$ cat src/rtl/ram_arbiter_if.sv
// Bundles the two requester ports and the RAM port.
// slave = arbiter side; master = requesters plus RAM model.
interface ram_arbiter_if #(
    parameter int ADDR_W = 8,
    parameter int DATA_W = 8
);
    logic              a_req, a_we, a_lock;
    logic [ADDR_W-1:0] a_addr;
    logic [DATA_W-1:0] a_wdata;
    logic              a_gnt, a_rvalid;
    logic [DATA_W-1:0] a_rdata;

    logic              b_req, b_we, b_lock;
    logic [ADDR_W-1:0] b_addr;
    logic [DATA_W-1:0] b_wdata;
    logic              b_gnt, b_rvalid;
    logic [DATA_W-1:0] b_rdata;

    logic              ram_we, ram_re;
    logic [ADDR_W-1:0] ram_waddr, ram_raddr;
    logic [DATA_W-1:0] ram_wdata, ram_rdata;

    modport slave (
        input  a_req, a_we, a_lock, a_addr, a_wdata,
        input  b_req, b_we, b_lock, b_addr, b_wdata,
        input  ram_rdata,
        output a_gnt, a_rvalid, a_rdata,
        output b_gnt, b_rvalid, b_rdata,
        output ram_we, ram_waddr, ram_wdata, ram_re, ram_raddr
    );

    modport master (
        output a_req, a_we, a_lock, a_addr, a_wdata,
        output b_req, b_we, b_lock, b_addr, b_wdata,
        output ram_rdata,
        input  a_gnt, a_rvalid, a_rdata,
        input  b_gnt, b_rvalid, b_rdata,
        input  ram_we, ram_waddr, ram_wdata, ram_re, ram_raddr
    );
endinterface

$ cat src/rtl/ram_arbiter.sv
// Round-robin arbiter sharing one RAM between fetch (A) and load/store (B).
// Zero-latency grant, bounded locked bursts, read data routed by a
// one-cycle valid pipe that tracks the 1-cycle RAM read latency.
module ram_arbiter #(
    parameter int ADDR_W   = 8,
    parameter int DATA_W   = 8,
    parameter int LOCK_MAX = 4
) (
    input  logic          clk,
    input  logic          rst,
    ram_arbiter_if.slave  arb
);
    localparam int CNT_W = $clog2(LOCK_MAX) + 1;

    // Lock state folds lock_active and lock_owner into one encoding.
    typedef enum logic [1:0] {ST_FREE, ST_LOCK_A, ST_LOCK_B} lock_st_t;

    lock_st_t          r_state, w_state_nxt;
    logic [CNT_W-1:0]  r_lock_cnt, w_cnt_nxt, w_cnt_inc;
    logic              r_rr_ptr;
    logic              r_rv_a, r_rv_b;

    logic              w_gnt_a, w_gnt_b, w_any;
    logic              w_we, w_lock;
    logic [ADDR_W-1:0] w_addr;
    logic [DATA_W-1:0] w_wdata;

    // Grant decision: lock owner first, then a lone requester, then rr_ptr.
    always_comb begin
        w_gnt_a = 1'b0;
        w_gnt_b = 1'b0;
        if (!rst) begin
            if (r_state == ST_LOCK_A && arb.a_req)      w_gnt_a = 1'b1;
            else if (r_state == ST_LOCK_B && arb.b_req) w_gnt_b = 1'b1;
            else if (arb.a_req && arb.b_req) begin
                if (r_rr_ptr) w_gnt_b = 1'b1;
                else          w_gnt_a = 1'b1;
            end
            else if (arb.a_req) w_gnt_a = 1'b1;
            else if (arb.b_req) w_gnt_b = 1'b1;
        end
    end

    assign w_any   = w_gnt_a | w_gnt_b;
    assign w_we    = w_gnt_a ? arb.a_we   : (w_gnt_b & arb.b_we);
    assign w_lock  = w_gnt_a ? arb.a_lock : (w_gnt_b & arb.b_lock);
    assign w_addr  = w_gnt_a ? arb.a_addr  : (w_gnt_b ? arb.b_addr  : '0);
    assign w_wdata = w_gnt_a ? arb.a_wdata : (w_gnt_b ? arb.b_wdata : '0);

    // A locked grant continues the count only if the same port already holds the lock.
    assign w_cnt_inc = ((r_state == ST_LOCK_A && w_gnt_a) || (r_state == ST_LOCK_B && w_gnt_b))
                       ? r_lock_cnt + CNT_W'(1) : CNT_W'(1);

    // Next lock state: any unlocked grant, idle cycle or reaching the bound frees it.
    always_comb begin
        w_state_nxt = ST_FREE;
        w_cnt_nxt   = '0;
        if (w_any && w_lock && (w_cnt_inc < CNT_W'(LOCK_MAX))) begin
            w_state_nxt = w_gnt_b ? ST_LOCK_B : ST_LOCK_A;
            w_cnt_nxt   = w_cnt_inc;
        end
    end

    // Lock state, round-robin pointer and read-valid pipe.
    always_ff @(posedge clk) begin
        if (rst) begin
            r_state    <= ST_FREE;
            r_lock_cnt <= '0;
            r_rr_ptr   <= 1'b0;
            r_rv_a     <= 1'b0;
            r_rv_b     <= 1'b0;
        end else begin
            r_state    <= w_state_nxt;
            r_lock_cnt <= w_cnt_nxt;
            if (w_any) r_rr_ptr <= w_gnt_a;
            r_rv_a     <= w_gnt_a & ~arb.a_we;
            r_rv_b     <= w_gnt_b & ~arb.b_we;
        end
    end

    assign arb.a_gnt     = w_gnt_a;
    assign arb.b_gnt     = w_gnt_b;
    assign arb.a_rvalid  = r_rv_a;
    assign arb.b_rvalid  = r_rv_b;
    assign arb.a_rdata   = arb.ram_rdata;
    assign arb.b_rdata   = arb.ram_rdata;

    assign arb.ram_we    = w_any & w_we;
    assign arb.ram_re    = w_any & ~w_we;
    assign arb.ram_waddr = w_addr;
    assign arb.ram_raddr = w_addr;
    assign arb.ram_wdata = w_wdata;
endmodule

$ cat src/flat_wrapper.sv
// flat-port wrapper written by rule: the top's interface ports become plain ports
module ram_arbiter_flat 
#(
    parameter int ADDR_W   = 8,
    parameter int DATA_W   = 8,
    parameter int LOCK_MAX = 4
)
  (clk, rst, arb_a_req, arb_a_we, arb_a_lock, arb_a_addr, arb_a_wdata, arb_b_req, arb_b_we, arb_b_lock, arb_b_addr, arb_b_wdata, arb_ram_rdata, arb_a_gnt, arb_a_rvalid, arb_a_rdata, arb_b_gnt, arb_b_rvalid, arb_b_rdata, arb_ram_we, arb_ram_waddr, arb_ram_wdata, arb_ram_re, arb_ram_raddr);
  ram_arbiter_if #(.ADDR_W(ADDR_W), .DATA_W(DATA_W)) arb_i ();
  input  logic clk;
  input  logic rst;
  input wire logic [$bits(arb_i.a_req)-1:0] arb_a_req;
  input wire logic [$bits(arb_i.a_we)-1:0] arb_a_we;
  input wire logic [$bits(arb_i.a_lock)-1:0] arb_a_lock;
  input wire logic [$bits(arb_i.a_addr)-1:0] arb_a_addr;
  input wire logic [$bits(arb_i.a_wdata)-1:0] arb_a_wdata;
  input wire logic [$bits(arb_i.b_req)-1:0] arb_b_req;
  input wire logic [$bits(arb_i.b_we)-1:0] arb_b_we;
  input wire logic [$bits(arb_i.b_lock)-1:0] arb_b_lock;
  input wire logic [$bits(arb_i.b_addr)-1:0] arb_b_addr;
  input wire logic [$bits(arb_i.b_wdata)-1:0] arb_b_wdata;
  input wire logic [$bits(arb_i.ram_rdata)-1:0] arb_ram_rdata;
  output wire logic [$bits(arb_i.a_gnt)-1:0] arb_a_gnt;
  output wire logic [$bits(arb_i.a_rvalid)-1:0] arb_a_rvalid;
  output wire logic [$bits(arb_i.a_rdata)-1:0] arb_a_rdata;
  output wire logic [$bits(arb_i.b_gnt)-1:0] arb_b_gnt;
  output wire logic [$bits(arb_i.b_rvalid)-1:0] arb_b_rvalid;
  output wire logic [$bits(arb_i.b_rdata)-1:0] arb_b_rdata;
  output wire logic [$bits(arb_i.ram_we)-1:0] arb_ram_we;
  output wire logic [$bits(arb_i.ram_waddr)-1:0] arb_ram_waddr;
  output wire logic [$bits(arb_i.ram_wdata)-1:0] arb_ram_wdata;
  output wire logic [$bits(arb_i.ram_re)-1:0] arb_ram_re;
  output wire logic [$bits(arb_i.ram_raddr)-1:0] arb_ram_raddr;
  assign arb_i.a_req = arb_a_req;
  assign arb_i.a_we = arb_a_we;
  assign arb_i.a_lock = arb_a_lock;
  assign arb_i.a_addr = arb_a_addr;
  assign arb_i.a_wdata = arb_a_wdata;
  assign arb_i.b_req = arb_b_req;
  assign arb_i.b_we = arb_b_we;
  assign arb_i.b_lock = arb_b_lock;
  assign arb_i.b_addr = arb_b_addr;
  assign arb_i.b_wdata = arb_b_wdata;
  assign arb_i.ram_rdata = arb_ram_rdata;
  assign arb_a_gnt = arb_i.a_gnt;
  assign arb_a_rvalid = arb_i.a_rvalid;
  assign arb_a_rdata = arb_i.a_rdata;
  assign arb_b_gnt = arb_i.b_gnt;
  assign arb_b_rvalid = arb_i.b_rvalid;
  assign arb_b_rdata = arb_i.b_rdata;
  assign arb_ram_we = arb_i.ram_we;
  assign arb_ram_waddr = arb_i.ram_waddr;
  assign arb_ram_wdata = arb_i.ram_wdata;
  assign arb_ram_re = arb_i.ram_re;
  assign arb_ram_raddr = arb_i.ram_raddr;
  ram_arbiter #(.ADDR_W(ADDR_W), .DATA_W(DATA_W), .LOCK_MAX(LOCK_MAX)) u_core (.clk(clk), .rst(rst), .arb(arb_i));
endmodule
$ cat config.mk
export PLATFORM = asap7
export DESIGN_NAME = ram_arbiter_flat
export DESIGN_NICKNAME = d
export VERILOG_FILES = /design/src/rtl/ram_arbiter_if.sv /design/src/rtl/ram_arbiter.sv /design/src/flat_wrapper.sv
export SDC_FILE = /design/constraint.sdc
export NUM_CORES = 1
export LEC_CHECK = 0
export BUFFER_PORTS_ARGS = -buffer_cell BUFx2_ASAP7_75t_R
export CORE_AREA = 0.8 0.8 5.9 8.6
export CORNER = BC
export DETAILED_ROUTE_END_ITERATION = 8
export DIE_AREA = 0 0 6.7 9.4
export MAX_ROUTING_LAYER = M5
export PLACE_DENSITY = 0.75
export SLEW_MARGIN = 40
export SYNTH_ARGS = -nofsm -noshare
export SYNTH_HDL_FRONTEND = slang
export SYNTH_SLANG_ARGS = --single-unit
$ cat constraint.sdc
# times in ps, capacitances in fF
create_clock -name clk -period 190 [get_ports clk]
set_input_delay 0 -clock clk [delete_from_list [all_inputs] [get_ports clk]]
set_output_delay 0 -clock clk [all_outputs]
set_load 1 [all_outputs]
Word level (Yosys, flattened, before mapping)
Cells that the tools add are included.
{ "op_classes": {"add_sub_neg": 1, "multipliers": 0, "n_div": 0, "n_lt_le_gt_ge": 1, "eq_ne": 2, "n_shift": 0, "n_mux": 21, "bitwise_logic": 11, "n_reduce_logical": 9} }
{ "ops": {"columns": ["cell", "count"], "rows": [
  ["2-to-1 mux 8 bit", 4],
  ["2-to-1 mux 1 bit", 15],
  ["logical AND 1 bit", 7],
  ["AND 1 bit", 6],
  ["inverter 1 bit", 4],
  ["adder 3 x 1 -> 3 bit (second input constant)", 1],
  ["< comparator 3 bit (second input constant)", 1],
  ["2-to-1 mux 3 bit", 1],
  ["== test 2 x 1 -> 1 bit (second input constant)", 1],
  ["== test 2 bit (second input constant)", 1],
  ["2-to-1 mux 2 bit", 1],
  ["OR reduction 2 bit", 1],
  ["logical OR 1 bit", 1],
  ["OR 1 bit", 1]
]} }
{ "word_totals": {"regBits": 8, "latch_bits": 0, "ramBits": 0, "rom_bits": 0, "out_inout_bits": 46, "elab_cells": 50, "mem_count": 0} }

Longest topological paths before layout
Gate-level depths: netlist (run 1).
{ "depth": {"ltp_word": 13, "mapped_depth": 7, "depth_no_buf": 5} }

Worst setup path after synthesis (run 1)
Ideal clock, no wire load.
{ "synth_path": {"kind": "reg2out", "startpoint": "reg u_core.r_state[1]", "endpoint": "out arb_ram_waddr[6]", "arrival_ps": 163.1, "required_ps": 190.0, "path_slack_ps": 26.9, "path_stages_with_launch": 8, "n_path_buf": 2, "path_cell_list": "DFFHQNx1 > NAND2x1 > OAI21x1 > AO21x2 > INVx4 > BUFx6f > AO32x2 > BUFx2"} }
{ "synth_via": {"elab_chain_len": 7, "elab_cells_between_ends": 12} }
{ "synth_rtl": {"columns": ["element", "line", "source"], "rows": [
  ["start: declaration", "ram_arbiter.sv:18", "lock_st_t r_state, w_state_nxt;"],
  ["start signal: assignment", "ram_arbiter.sv:73", "r_state <= w_state_nxt;"],
  ["== test 2 bit", "ram_arbiter.sv:34", "else if (r_state == ST_LOCK_B && arb.b_req) w_gnt_b = 1'b1;"],
  ["logical AND 1 bit", "ram_arbiter.sv:34", null],
  ["2-to-1 mux 1 bit", "ram_arbiter.sv:34", null],
  ["2-to-1 mux 1 bit", "ram_arbiter.sv:33", "if (r_state == ST_LOCK_A && arb.a_req) w_gnt_a = 1'b1;"],
  ["2-to-1 mux 1 bit", "ram_arbiter.sv:32", "if (!rst) begin"],
  ["2-to-1 mux 8 bit", "ram_arbiter.sv:47", "assign w_addr = w_gnt_a ? arb.a_addr : (w_gnt_b ? arb.b_addr : '0);"],
  ["2-to-1 mux 8 bit *", "ram_arbiter.sv:47", null],
  ["end: declaration", "flat_wrapper.sv:30", "output wire logic [$bits(arb_i.ram_waddr)-1:0] arb_ram_waddr;"]
]} }
Every way passes the cells marked *; elsewhere a longest branch is shown, timed or not.

Worst setup path in the final report (run 1)
{ "layout_path": {"startpoint": "reg u_core.r_state[1]", "endpoint": "out arb_ram_raddr[1]"} }
{ "layout_via": {"elab_chain_len": 7, "elab_cells_between_ends": 12} }
{ "layout_rtl": {"columns": ["element", "line", "source"], "rows": [
  ["== test 2 bit", "ram_arbiter.sv:34", null],
  ["logical AND 1 bit", "ram_arbiter.sv:34", null],
  ["2-to-1 mux 1 bit", "ram_arbiter.sv:34", null],
  ["2-to-1 mux 1 bit", "ram_arbiter.sv:33", null],
  ["2-to-1 mux 1 bit", "ram_arbiter.sv:32", null],
  ["2-to-1 mux 8 bit", "ram_arbiter.sv:47", null],
  ["2-to-1 mux 8 bit *", "ram_arbiter.sv:47", null],
  ["end: declaration", "flat_wrapper.sv:33", "output wire logic [$bits(arb_i.ram_raddr)-1:0] arb_ram_raddr;"]
]} }
Marked as above.

==> results of run 1 <==
metrics by stage:
stage           util  area, sq um  total power [uW]  hold WS [ps]  TNS [ps]
3_5_place_dp   0.399         15.3               157        0.0367         0
2_1_floorplan      -         11.0               133         -3.60         0
6_report       0.434         16.7               209        0.0317         0
3_3_place_gp   0.399         15.3               157        0.0367         0
5_1_grt        0.434         16.7               217        0.0142     -86.3
4_1_cts        0.421         16.1               203        0.0367         0
per-layer routing:
layer / global-route usage / wire length [microns]
M3: 0.127 / 154
M2: 0.115 / 103
M4: 0.0335 / 50
M7: - / 0
M6: - / 0
M5: 0.0248 / 22
how the worst min path moves through the flow:
stage	endpoint	from	depth (start not counted)	slack (ps)
after detailed placement	arb_a_rdata[0]	arb_ram_rdata[0]	0	0.04
after floorplan	u_core.arb.b_rvalid	arb_b_we	1	-4
after global placement	arb_a_rdata[0]	arb_ram_rdata[0]	0	0.04
after CTS	arb_a_rdata[0]	arb_ram_rdata[0]	0	0.04
after global routing	arb_a_rdata[5]	arb_ram_rdata[5]	0	0.01
final	arb_a_rdata[0]	arb_ram_rdata[0]	0	0.03
final cells by class:
class / count / area [sq um] / share of cell area
Timing Repair Buffer: 78 / 6.08 / 0.365
Clock buffer: 3 / 0.219 / 0.0131
Multi-Input combinational cell: 47 / 5.72 / 0.343
Sequential cell: 8 / 2.36 / 0.142
Tie cell: 1 / 0.0437 / 0.00263
Timing Repair inverter: 1 / 0.0729 / 0.00438
Inverter: 11 / 0.525 / 0.0315
Tap cell: 56 / 1.63 / 0.0981
timing repair:
action,in CTS,in global routing
gates cloned,0,1
endpoints found under the setup margin,24,24
hold buffers,6,0
hold endpoints to repair,4,0
setup buffers,1,1
resized for setup,3,25
pin swaps,0,6
cells in the mapped netlist:
library cell	count	share of area
OAI21x1	1	0.011
BUFx6f	1	0.013
NOR2x1	1	0.0079
OR3x2	1	0.0093
OR3x1	1	0.0079
AO21x1	2	0.016
OR2x2	1	0.0079
AO21x2	1	0.0093
AND2x2	4	0.032
BUFx12f	1	0.024
TIELOx1	1	0.0040
DFFHQNx1	8	0.21
BUFx3	1	0.0079
XNOR2x2	1	0.015
AND3x1	4	0.032
AO211x2	1	0.021
AO32x2	17	0.20
NOR2x2	1	0.013
INVx1	10	0.040
AOI21x1	1	0.011
INVx4	1	0.0079
AO221x1	1	0.013
NAND2x1	2	0.016
OA211x2	2	0.021
AOI211x1	2	0.032
BUFx2	27	0.18
XOR2x2	1	0.015
AOI22x1	1	0.013
OA21x2	1	0.0093
cell families after synthesis:
group                     Yosys count  share of synthesized area
xor gates and xnor gates            2                     0.0291
and+or+nand+nor                    15                      0.126
AOI/OAI and AO/OA                  30                      0.358
DFF                                 8                      0.212
buffers and inverters              41                      0.271
other                               1                    0.00397
power by group through the flow:
stage,logic (uW),clock network (uW),registers [uW]
6_report,95.7,41.4,72.4
5_1_grt,99.9,44.9,72.5
4_1_cts,88.1,42.3,72.2
3_5_place_dp,84.0,0,73.1
3_3_place_gp,84.1,0,73.0
2_1_floorplan,59.9,0,72.7
flip-flops by register name (all words and copies together), names as in the netlist:
name	count
u_core.arb.a_rvalid	1
u_core.r_state	2
u_core.r_lock_cnt	3
u_core.arb.b_rvalid	1
u_core.r_rr_ptr	1
critical path, cell delays in order, from the launching register on:
cell      delay, ps
DFFHQNx2         52
NAND2x2          16
OAI21x1          12
AO21x2           27
INVx4            12
AO32x2           25
BUFx3            14
placed cells by master (no fill, tap or decap), types with 2 or more instances in the layout:
cell type	count
BUFx2	54
AO32x2	17
OA211x2	2
AND3x1	4
DFFHQNx2	2
DFFHQNx1	6
INVx1	10
BUFx3	27
AND2x2	4
AOI211x1	2
AO21x1	2
==> metrics.log, run 1 <==
[metrics] Core Footprint: 38.4 sq um
[metrics] Post-Synthesis Net Count: 145
[metrics] Fin. Hold Viols: 0
[metrics] final wirelength: 330 microns
[metrics] number of placement rows: 28
[metrics] global-route wire length before repair: 484 microns
[metrics] Final WS setup: 1.71 ps
[metrics] final setup violation count: 0
[metrics] final routed wire length divided by cell count: 1.61 microns
[metrics] number of placed instances with taps included: 193
[metrics] Tightest Hold Check Type: primary input to primary output
[metrics] sequential area share after synthesis: 0.212
[metrics] fraction of final layout cells with drive strength greater than 1: 0.785
[metrics] register bit count reported by yosys: 8
[metrics] Switch Pwr: 62.8 uW
[metrics] remaining global-route overflow: 0
[metrics] peak supply drop: 3.37 mV
[metrics] Vert. Die Dim: 9.40 microns
[metrics] setup repair after global routing missed its margin: true
[metrics] final RePlAce weighted congestion: 0.574
[metrics] Max-Slew Margin vs Limit: 0.849
[metrics] layout filler cell count: 213
[metrics] class of the most critical setup path: register to primary output
[metrics] launching element of the worst setup path: u_core.r_state[1]
[metrics] summed instance area of the synthesized netlist: 11.0 sq um
[metrics] count of pins over their slew limit: 0
[metrics] buffer cell driving the clock tree root: BUFx2
[metrics] horizontal die dimension: 6.70 microns
[metrics] initial core utilization: 0.287
[metrics] Critical Path End Type: primary output
[metrics] vias in the first global route: 1175
[metrics] required time worst endpoint: 190 ps
[metrics] TritonCTS clock tree: built
[metrics] logic gate share of total power: 0.457
[metrics] Least-Margin Pin Slew: 48.3 ps
[metrics] Post-layout nets: 199
[metrics] total global routing track utilization: 0.0803
[metrics] Yosys cell types: 29
[metrics] crit path DAT: 188 ps
[metrics] Clock power frac: 0.198
[metrics] internal power of the cells: 147 uW
[metrics] leakage dissipation: 0.00977 uW
[metrics] R2R Path End: u_core.r_state[1]
[metrics] count of buffers from port buffering: 69
[metrics] via count: 1130
[metrics] Tcrit/Tclk final: 0.991
[metrics] DRT Pass-1 Iters: 4
[metrics] H-tree lvl count: 1
[metrics] largest driver fanout on the critical path: 10
[metrics] Detail Route Antenna Nets: 0
[metrics] result of the run: completed
[metrics] clock period minus worst slack: 188 ps
[metrics] switching power as a share of total power: 0.300
[metrics] sink count of the clock tree: 8
[metrics] max-cap violation count: 0
[metrics] DRC: 0
[metrics] Longest Clk Path Bufs: 2
[metrics] largest net degree at the start of global routing: 22
[metrics] worst skew pair latency: 27 ps
[metrics] Worst Setup Slack post-DPL: 23.8 ps
[metrics] number of standard cells in the final layout excluding fillers: 205
[metrics] register-to-register setup slack: 26 ps
[metrics] synthesized netlist cell count: 97
[metrics] average vias per placed instance: 5.51
[metrics] antenna diode count: 0
[metrics] I/O pin count: 94
[metrics] P&R area growth vs syn: 51.1%
[metrics] clock-pin slew on the worst setup and hold paths: 11 ps
[metrics] fmax: 5.31 GHz
[metrics] post-synthesis area per instance: 0.114 sq um
[metrics] placed wire-length estimate after detailed placement: 254 microns
[metrics] die area: 63.0 sq um
[metrics] R2R Path Start: u_core.r_state[1]
[metrics] Worst R2R Path Depth: 6
[metrics] sequential power share: 0.345
[metrics] number of warnings reported in the yosys synthesis log: 1
[metrics] CP Launch Type: register
[metrics] Worst Clk Skew: 1.34 ps
[metrics] number of clock buffers inserted by TritonCTS: 3
[metrics] violation count after the first detailed-routing iteration: 21
[metrics] power per cell area: 12600 mW/mm^2
[metrics] Critical path destination: arb_ram_raddr[1]
Power figures use the tool's default switching activity.
==> run 2, diff against run 1 <==
- ABC_AREA: unset -> 1
- CORE_AREA: 0.8 0.8 5.9 8.6 -> 0.8 0.8 6 8.7
- DIE_AREA: 0 0 6.7 9.4 -> 0 0 6.8 9.5
- PLACE_DENSITY: 0.75 -> 0.74
- REMOVE_ABC_BUFFERS: unset -> 1
==> metrics.log, run 2 <==
[metrics] crit path DAT: 184 ps (-5 ps)
[metrics] Tightest Hold Check Type: primary input to primary output
[metrics] power per cell area: 12100 mW/mm^2 (-3.7%)
[metrics] required time worst endpoint: 190 ps (about the same)
[metrics] horizontal die dimension: 6.80 microns (+1.5%)
[metrics] M2 GRT Util: 0.103 (-0.0125)
[metrics] max reg flops: 3 (unchanged)
[metrics] I/O pin count: 94 (unchanged)
[metrics] initial core utilization: 0.278 (-0.00957)
[metrics] Max-Slew Margin vs Limit: 0.867 (+0.0177)
[metrics] final RePlAce weighted congestion: 0.598 (+4.1%)
[metrics] number of placed instances with taps included: 196 (+1.6%)
[metrics] class of the most critical setup path: register to primary output
[metrics] top cells by count, synth: BUFx2 (25), AO22x1 (8), AO22x2 (8), DFFHQNx1 (8), INVx1 (8)
[metrics] Tcrit/Tclk final: 0.966 (-0.0252)
[metrics] final setup violation count: 0 (unchanged)
[metrics] TritonCTS clock tree: built
[metrics] final wirelength: 298 microns (-9.7%)
[metrics] P&R area growth vs syn: 50.6%
[metrics] M3 track demand over resource in global routing: 0.0931 (-0.0344)
[metrics] cell taking the most area after synthesis: DFFHQNx1
[metrics] number of clock buffers inserted by TritonCTS: 3 (unchanged)
[metrics] Fin. Hold Viols: 0 (unchanged)
[metrics] Longest Clk Path Bufs: 2 (unchanged)
[metrics] peak supply drop: 4.86 mV (+44%)
[metrics] fin util: 0.418 (-0.0158)
[metrics] setup repair after global routing missed its margin: true
[metrics] synthesized netlist cell count: 96 (-1.0%)
[metrics] top cells by area, synth: DFFHQNx1 (21%), BUFx2 (16%), AO22x2 (10%), AO22x1 (9.3%), NOR3x1 (5.7%)
[metrics] area share of the leading cell type in the synthesized netlist: 0.207 (-0.00465)
[metrics] Detail Route Antenna Nets: 0 (unchanged)
[metrics] antenna diode count: 0 (unchanged)
[metrics] Vert. Die Dim: 9.50 microns (+1.1%)
[metrics] result of the run: completed
[metrics] H-tree lvl count: 1 (unchanged)
[metrics] die area: 64.6 sq um (+2.6%)
[metrics] DRC: 0 (unchanged)
[metrics] number of standard cells in the final layout excluding fillers: 211 (+2.9%)
[metrics] most frequent standard cell in the layout excluding fill and tap cells: BUFx2
[metrics] Most Crowded Layer GR: M2
[metrics] register name with the most flops: u_core.r_lock_cnt
[metrics] summed instance area of the synthesized netlist: 11.3 sq um (+2.3%)
[metrics] max-cap violation count: 0 (unchanged)
[metrics] fraction of final layout cells with drive strength greater than 1: 0.680 (-0.105)
[metrics] commonest non-fill, non-tap cells in the layout: BUFx2 (77), AO22x2 (10), INVx1 (8), DFFHQNx1 (8), NOR2x1 (7)
[metrics] sink count of the clock tree: 8 (unchanged)
[metrics] largest net degree at the start of global routing: 23 (+4.5%)
[metrics] Critical Path End Type: primary output
[metrics] fmax: 5.45 GHz (+2.6%)
[metrics] via count: 1038 (-8.1%)
[metrics] average vias per placed instance: 4.92 (-11%)
[metrics] biggest registers after layout: u_core.r_lock_cnt (3), u_core.r_state (2)
[metrics] clock period minus worst slack: 184 ps (-4.79 ps)
[metrics] global-route wire length before repair: 457 microns (-5.6%)
[metrics] fin area: 17.0 sq um (+1.9%)
[metrics] Core Footprint: 40.6 sq um (+5.8%)
[metrics] final routed wire length divided by cell count: 1.41 microns (-12%)
[metrics] total global routing track utilization: 0.0752 (-0.00508)
[metrics] Async S/R FF share, synth: 0 (unchanged)
[metrics] DRT Pass-1 Iters: 2 (-2)
[metrics] violation count after the first detailed-routing iteration: 4 (-81%)
[metrics] clock-pin slew on the worst setup and hold paths: 10 ps (about the same)
[metrics] summed negative setup slack over all endpoints: 0 ps (unchanged)
[metrics] count of pins over their slew limit: 0 (unchanged)
[metrics] largest driver fanout on the critical path: 22 (+12)
[metrics] ys flop type: DFFHQNx1
[metrics] vias in the first global route: 1063 (-9.5%)
[metrics] number of warnings reported in the yosys synthesis log: 1 (unchanged)
[metrics] total placed instance area: 15.8 sq um (+3.0%)
[metrics] leakage dissipation: 0.00924 uW (-5.4%)
[metrics] register bit count reported by yosys: 8 (unchanged)
[metrics] count of buffers from port buffering: 69 (unchanged)
[metrics] Yosys cell types: 24 (-17%)
[metrics] placed wire-length estimate after detailed placement: 245 microns (-3.5%)
[metrics] sequential area share after synthesis: 0.207 (-0.00465)
[metrics] Worst Clk Skew: 1.65 ps (+0.308 ps)
[metrics] CP Launch Type: register
[metrics] dominant cell by count in the synthesized netlist: BUFx2
[metrics] buffer cell driving the clock tree root: BUFx2
[metrics] remaining global-route overflow: 0 (unchanged)
[metrics] number of placement rows: 29 (+3.6%)
[metrics] power consumption: 205 uW (-1.9%)
[metrics] worst skew pair latency: 27 ps (about the same)
[metrics] post-synthesis area per instance: 0.117 sq um (+3.3%)
[metrics] Least-Margin Pin Slew: 42.7 ps (-5.67 ps)
[metrics] Post-layout nets: 203 (+2.0%)
[metrics] fraction of M4 tracks used by global routing: 0.0641 (+0.0306)
-- run 2: changes by cell type after synthesis, moves of 3 or more --
cell / previous run / this run
AO32x2: 17 / 0
NOR3x1: 0 / 4
AO22x1: 0 / 8
AO22x2: 0 / 8
NOR2x1: 1 / 7
AOI21x1: 1 / 4
AND3x1: 4 / 1
-- run 2: through the flow --
stage	setup WS [ps]	hold WS, ps
2_1_floorplan	30.8	-3.60
6_report	6.50	0.0293
3_3_place_gp	21.6	0.0430
4_1_cts	0.648	0.0430
5_1_grt	-0.667	0.0177
3_5_place_dp	19.8	0.0430
-- run 2: cells by family (layout without fill, tap and decap cells) --
family,count (synthesis),after routing,share of synthesized area
AOI/OAI and AO/OA,26,26,0.294
xor gates and xnor gates,2,2,0.0285
buffers and inverters,37,94,0.242
DFF,8,8,0.207
other,1,1,0.00388
and+or+nand+nor,22,22,0.225
-- run 2: final cells by class --
cell class	instances	area, sq um
clock buffer	3	0.219
fill	209	23.6
inverter	10	0.496
tie	1	0.0437
sequential	8	2.33
timing repair buffer	80	5.92
multi-input combinational	50	6.20
tap	58	1.69
timing repair inverter	1	0.0729
-- run 2: layer usage --
metal / share of wire / wire (microns)
M3: 0.39 / 115
M2: 0.31 / 92
M6: 0 / 0
M7: 0 / 0
M4: 0.20 / 59
M5: 0.10 / 30
-- run 2: what timing repair did --
| action | in CTS | in global routing |
|---|---|---|
| cloned | 1 | 0 |
| pin swaps | 1 | 4 |
| endpoints found under the hold margin | 3 | 0 |
| hold buffers | 5 | 0 |
| endpoints found under the setup margin | 25 | 26 |
| resized for setup | 0 | 3 |
| setup buffers | 3 | 3 |
-- run 2: worst paths after layout --
check | start | to | slack, ps | cells past startpoint
setup / recovery | u_core.r_state[0] | arb_ram_re | 6 | 7
hold / removal | arb_ram_rdata[3] | arb_a_rdata[3] | 0.03 | 0
setup reg to reg | u_core.r_state[0] | u_core.r_state[1] | 19 | 8
hold reg to reg | u_core.r_lock_cnt[0] | u_core.r_lock_cnt[0] | 53 | 2
-- run 2: report_power, final --
part | switching [uW] | total [uW] | internal (uW)
logic | 39.9 | 92.6 | 52.7
clock network | 20.7 | 41.8 | 21.1
registers | 3.00 | 71.0 | 68.0
-- run 2: critical path, cell delays in order, from the launching register on --
cell and delay [ps]:
DFFHQNx1 42, NAND2x1 12, NOR2x1 13, OA21x2 20, AND2x4 22, AO21x1 22, NOR2x1 8, BUFx2 14
==> run 3, diff against run 2 <==
- ABC_AREA: 1 -> unset
- CORE_AREA: 0.8 0.8 6 8.7 -> 0.8 0.8 5.9 8.6
- DIE_AREA: 0 0 6.8 9.5 -> 0 0 6.7 9.4
- PLACE_DENSITY: 0.74 -> 0.75
==> metrics.log, run 3 (same netlist as run 1, synthesis figures left out) <==
[metrics] DRT Pass-1 Iters: 2 (unchanged)
[metrics] launching element of the worst setup path: u_core.r_state[1]
[metrics] max reg flops: 3 (unchanged)
[metrics] fin area: 16.4 sq um (-3.2%)
[metrics] average vias per placed instance: 5.40 (+9.7%)
[metrics] H-tree lvl count: 1 (unchanged)
[metrics] buffer cell driving the clock tree root: BUFx2
[metrics] die area: 63.0 sq um (-2.5%)
[metrics] crit path DAT: 186 ps (+3 ps)
[metrics] Clock power frac: 0.206 (+0.003)
[metrics] most frequent standard cell in the layout excluding fill and tap cells: BUFx2
[metrics] CP Launch Type: register
[metrics] final setup violation count: 0 (unchanged)
[metrics] total global routing track utilization: 0.0810 (+0.00581)
[metrics] fmax: 5.38 GHz (-1.4%)
[metrics] Tcrit/Tclk final: 0.979 (+0.0133)
[metrics] cell-by-cell trace of the critical path: NOR2x2 -> OAI21x1 -> AO21x2 -> INVx4 -> AO32x2 -> BUFx2
[metrics] result of the run: completed
[metrics] Core Footprint: 38.4 sq um (-5.5%)
[metrics] Detail Route Antenna Nets: 0 (unchanged)
[metrics] internal power of the cells: 143 uW (+0.55%)
[metrics] remaining global-route overflow: 0 (unchanged)
[metrics] power consumption: 205 uW (-0.14%)
[metrics] Tightest Hold Check Type: primary input to primary output
[metrics] logic gate share of total power: 0.442 (-0.009)
[metrics] final routed wire length divided by cell count: 1.58 microns (+12%)
[metrics] violation count after the first detailed-routing iteration: 22 (+18)
[metrics] via count: 1112 (+7.1%)
[metrics] total placed instance area: 15.4 sq um (-2.3%)
[metrics] commonest non-fill, non-tap cells in the layout: BUFx2 (75), AO32x2 (17), INVx1 (10)
[metrics] peak supply drop: 3.83 mV (-21%)
[metrics] largest net degree at the start of global routing: 22 (-4.3%)
[metrics] number of clock buffers inserted by TritonCTS: 3 (unchanged)
[metrics] largest driver fanout on the critical path: 10 (-55%)
[metrics] Switch Pwr: 62.5 uW (-1.7%)
[metrics] Worst Clk Skew: 1.04 ps (-0.608 ps)
[metrics] TritonCTS clock tree: built
[metrics] Longest Clk Path Bufs: 2 (unchanged)
[metrics] hold_sp: arb_ram_rdata[3]
[metrics] Slowest Stage Delay on Critical Path: 49 ps (+8 ps)
[metrics] leakage dissipation: 0.00940 uW (+1.8%)
[metrics] max-cap violation count: 0 (unchanged)
[metrics] final wirelength: 326 microns (+9.4%)
[metrics] worst skew pair latency: 27 ps (about the same)
[metrics] I/O pin count: 94 (unchanged)
[metrics] final RePlAce weighted congestion: 0.571 (-4.6%)
[metrics] number of placed instances with taps included: 194 (-1.0%)
[metrics] antenna diode count: 0 (unchanged)
[metrics] number of standard cells in the final layout excluding fillers: 206 (-2.4%)
[metrics] R2R Path Start: u_core.r_state[1]
[metrics] Least-Margin Pin Slew: 47.4 ps (+4.72 ps)
[metrics] Fin. Hold Viols: 0 (unchanged)
[metrics] class of the most critical setup path: register to primary output
[metrics] fraction of final layout cells with drive strength greater than 1: 0.787 (+0.107)
[metrics] clock period minus worst slack: 186 ps (+2.52 ps)
[metrics] clock-pin slew on the worst setup and hold paths: 11 ps (about the same)
[metrics] count of buffers from port buffering: 69 (unchanged)
[metrics] horizontal die dimension: 6.70 microns (-1.5%)
[metrics] number of placement rows: 28 (-3.4%)
[metrics] Max-Slew Margin vs Limit: 0.852 (-0.0148)
[metrics] sequential power share: 0.351 (+0.005)
[metrics] setup repair after global routing missed its margin: true
[metrics] P&R area growth vs syn: 49.1%
[metrics] Vert. Die Dim: 9.40 microns (-1.1%)
[metrics] initial core utilization: 0.287 (+0.00957)
[metrics] biggest registers after layout: u_core.r_lock_cnt (3), u_core.r_state (2)
[metrics] global-route wire length before repair: 499 microns (+9.2%)
[metrics] DRC: 0 (unchanged)
[metrics] switching power as a share of total power: 0.305 (-0.00479)
[metrics] count of pins over their slew limit: 0 (unchanged)
[metrics] Critical Path Slowest Stage Cell: DFFHQNx2
[metrics] vias in the first global route: 1204 (+13%)
[metrics] register name with the most flops: u_core.r_lock_cnt
[metrics] Post-layout nets: 200 (-1.5%)
[metrics] Critical Path End Type: primary output
[metrics] sink count of the clock tree: 8 (unchanged)
[metrics] power per cell area: 12500 mW/mm^2 (+3.1%)
[metrics] required time worst endpoint: 190 ps (about the same)
[metrics] placed wire-length estimate after detailed placement: 259 microns (+5.9%)
run 3: changes by cell type in the layout (fill, tap and decap cells not counted), sizes merged, moves of 3 or more:
cell / change
AO22: -16
AND3: +3
NOR3: -4
AOI21: -3
AO32: +17
NOR2: -6
run 3: path summary, 6_finish.rpt:
check | cells after the start | to | slack (ps)
min reg2reg | 2 | u_core.r_lock_cnt[0] | 61
min | 0 | arb_a_rdata[3] | 0.05
max | 6 | arb_ram_waddr[3] | 4
max reg2reg | 5 | u_core.r_rr_ptr | 36
run 3: layout make-up:
type                    count  area [sq um]
inverters                  11         0.525
tie cells                   1        0.0437
repair buffers             79          5.86
flip-flops and latches      8          2.36
well taps                  56          1.63
fillers                   201          21.9
repair inverters            1        0.0729
clock buffers               3         0.219
multi-input cells          47          5.72
run 3: through the flow:
stage | util | hold slack [ps] | setup WS, ps | TNS [ps]
6_report | 0.428 | 0.0490 | 3.98 | 0
5_1_grt | 0.428 | 0.0632 | -1.55 | -10.8
4_1_cts | 0.425 | 0.0479 | 3.69 | 0
3_5_place_dp | 0.401 | 0.0479 | 24.0 | 0
3_3_place_gp | 0.401 | 0.0479 | 25.7 | 0
2_1_floorplan | - | -3.60 | 25.2 | 0
run 3: critical path, delay by kind of cell (launching register included):
family | cells | cell delay [ps]
AO/OA/AOI/OAI | 3 | 67
buffers and inverters | 2 | 25
flip-flops | 1 | 49
AND/OR/NAND/NOR | 1 | 14
run 3: repair_timing:
action | 4_1_cts | 5_1_grt
setup endpoints to repair | 25 | 23
pin swaps | 0 | 1
hold endpoints to repair | 4 | 0
cloned | 0 | 1
hold buffers | 6 | 0
gates resized for setup | 3 | 4
setup buffers | 2 | 0
run 3: layer usage:
metal  part of all wire  up-vias  track usage  routed length, microns
M4                 0.20       39       0.0594                      65
M5                0.037        0       0.0154                      12
M3                 0.41      104        0.113                     133
M6                    0        0            -                       0
M2                 0.35      537        0.122                     114
M1                    -      432            -                       -
M7                    0        -            -                       0
run 3: power by group through the flow:
stage	combinational (uW)	clock [uW]	sequential, uW
2_1_floorplan	40.2	0	72.7
3_3_place_gp	84.5	0	73.1
3_5_place_dp	84.8	0	73.1
4_1_cts	89.6	43.2	72.2
5_1_grt	95.4	45.4	72.4
6_report	90.7	42.4	72.1
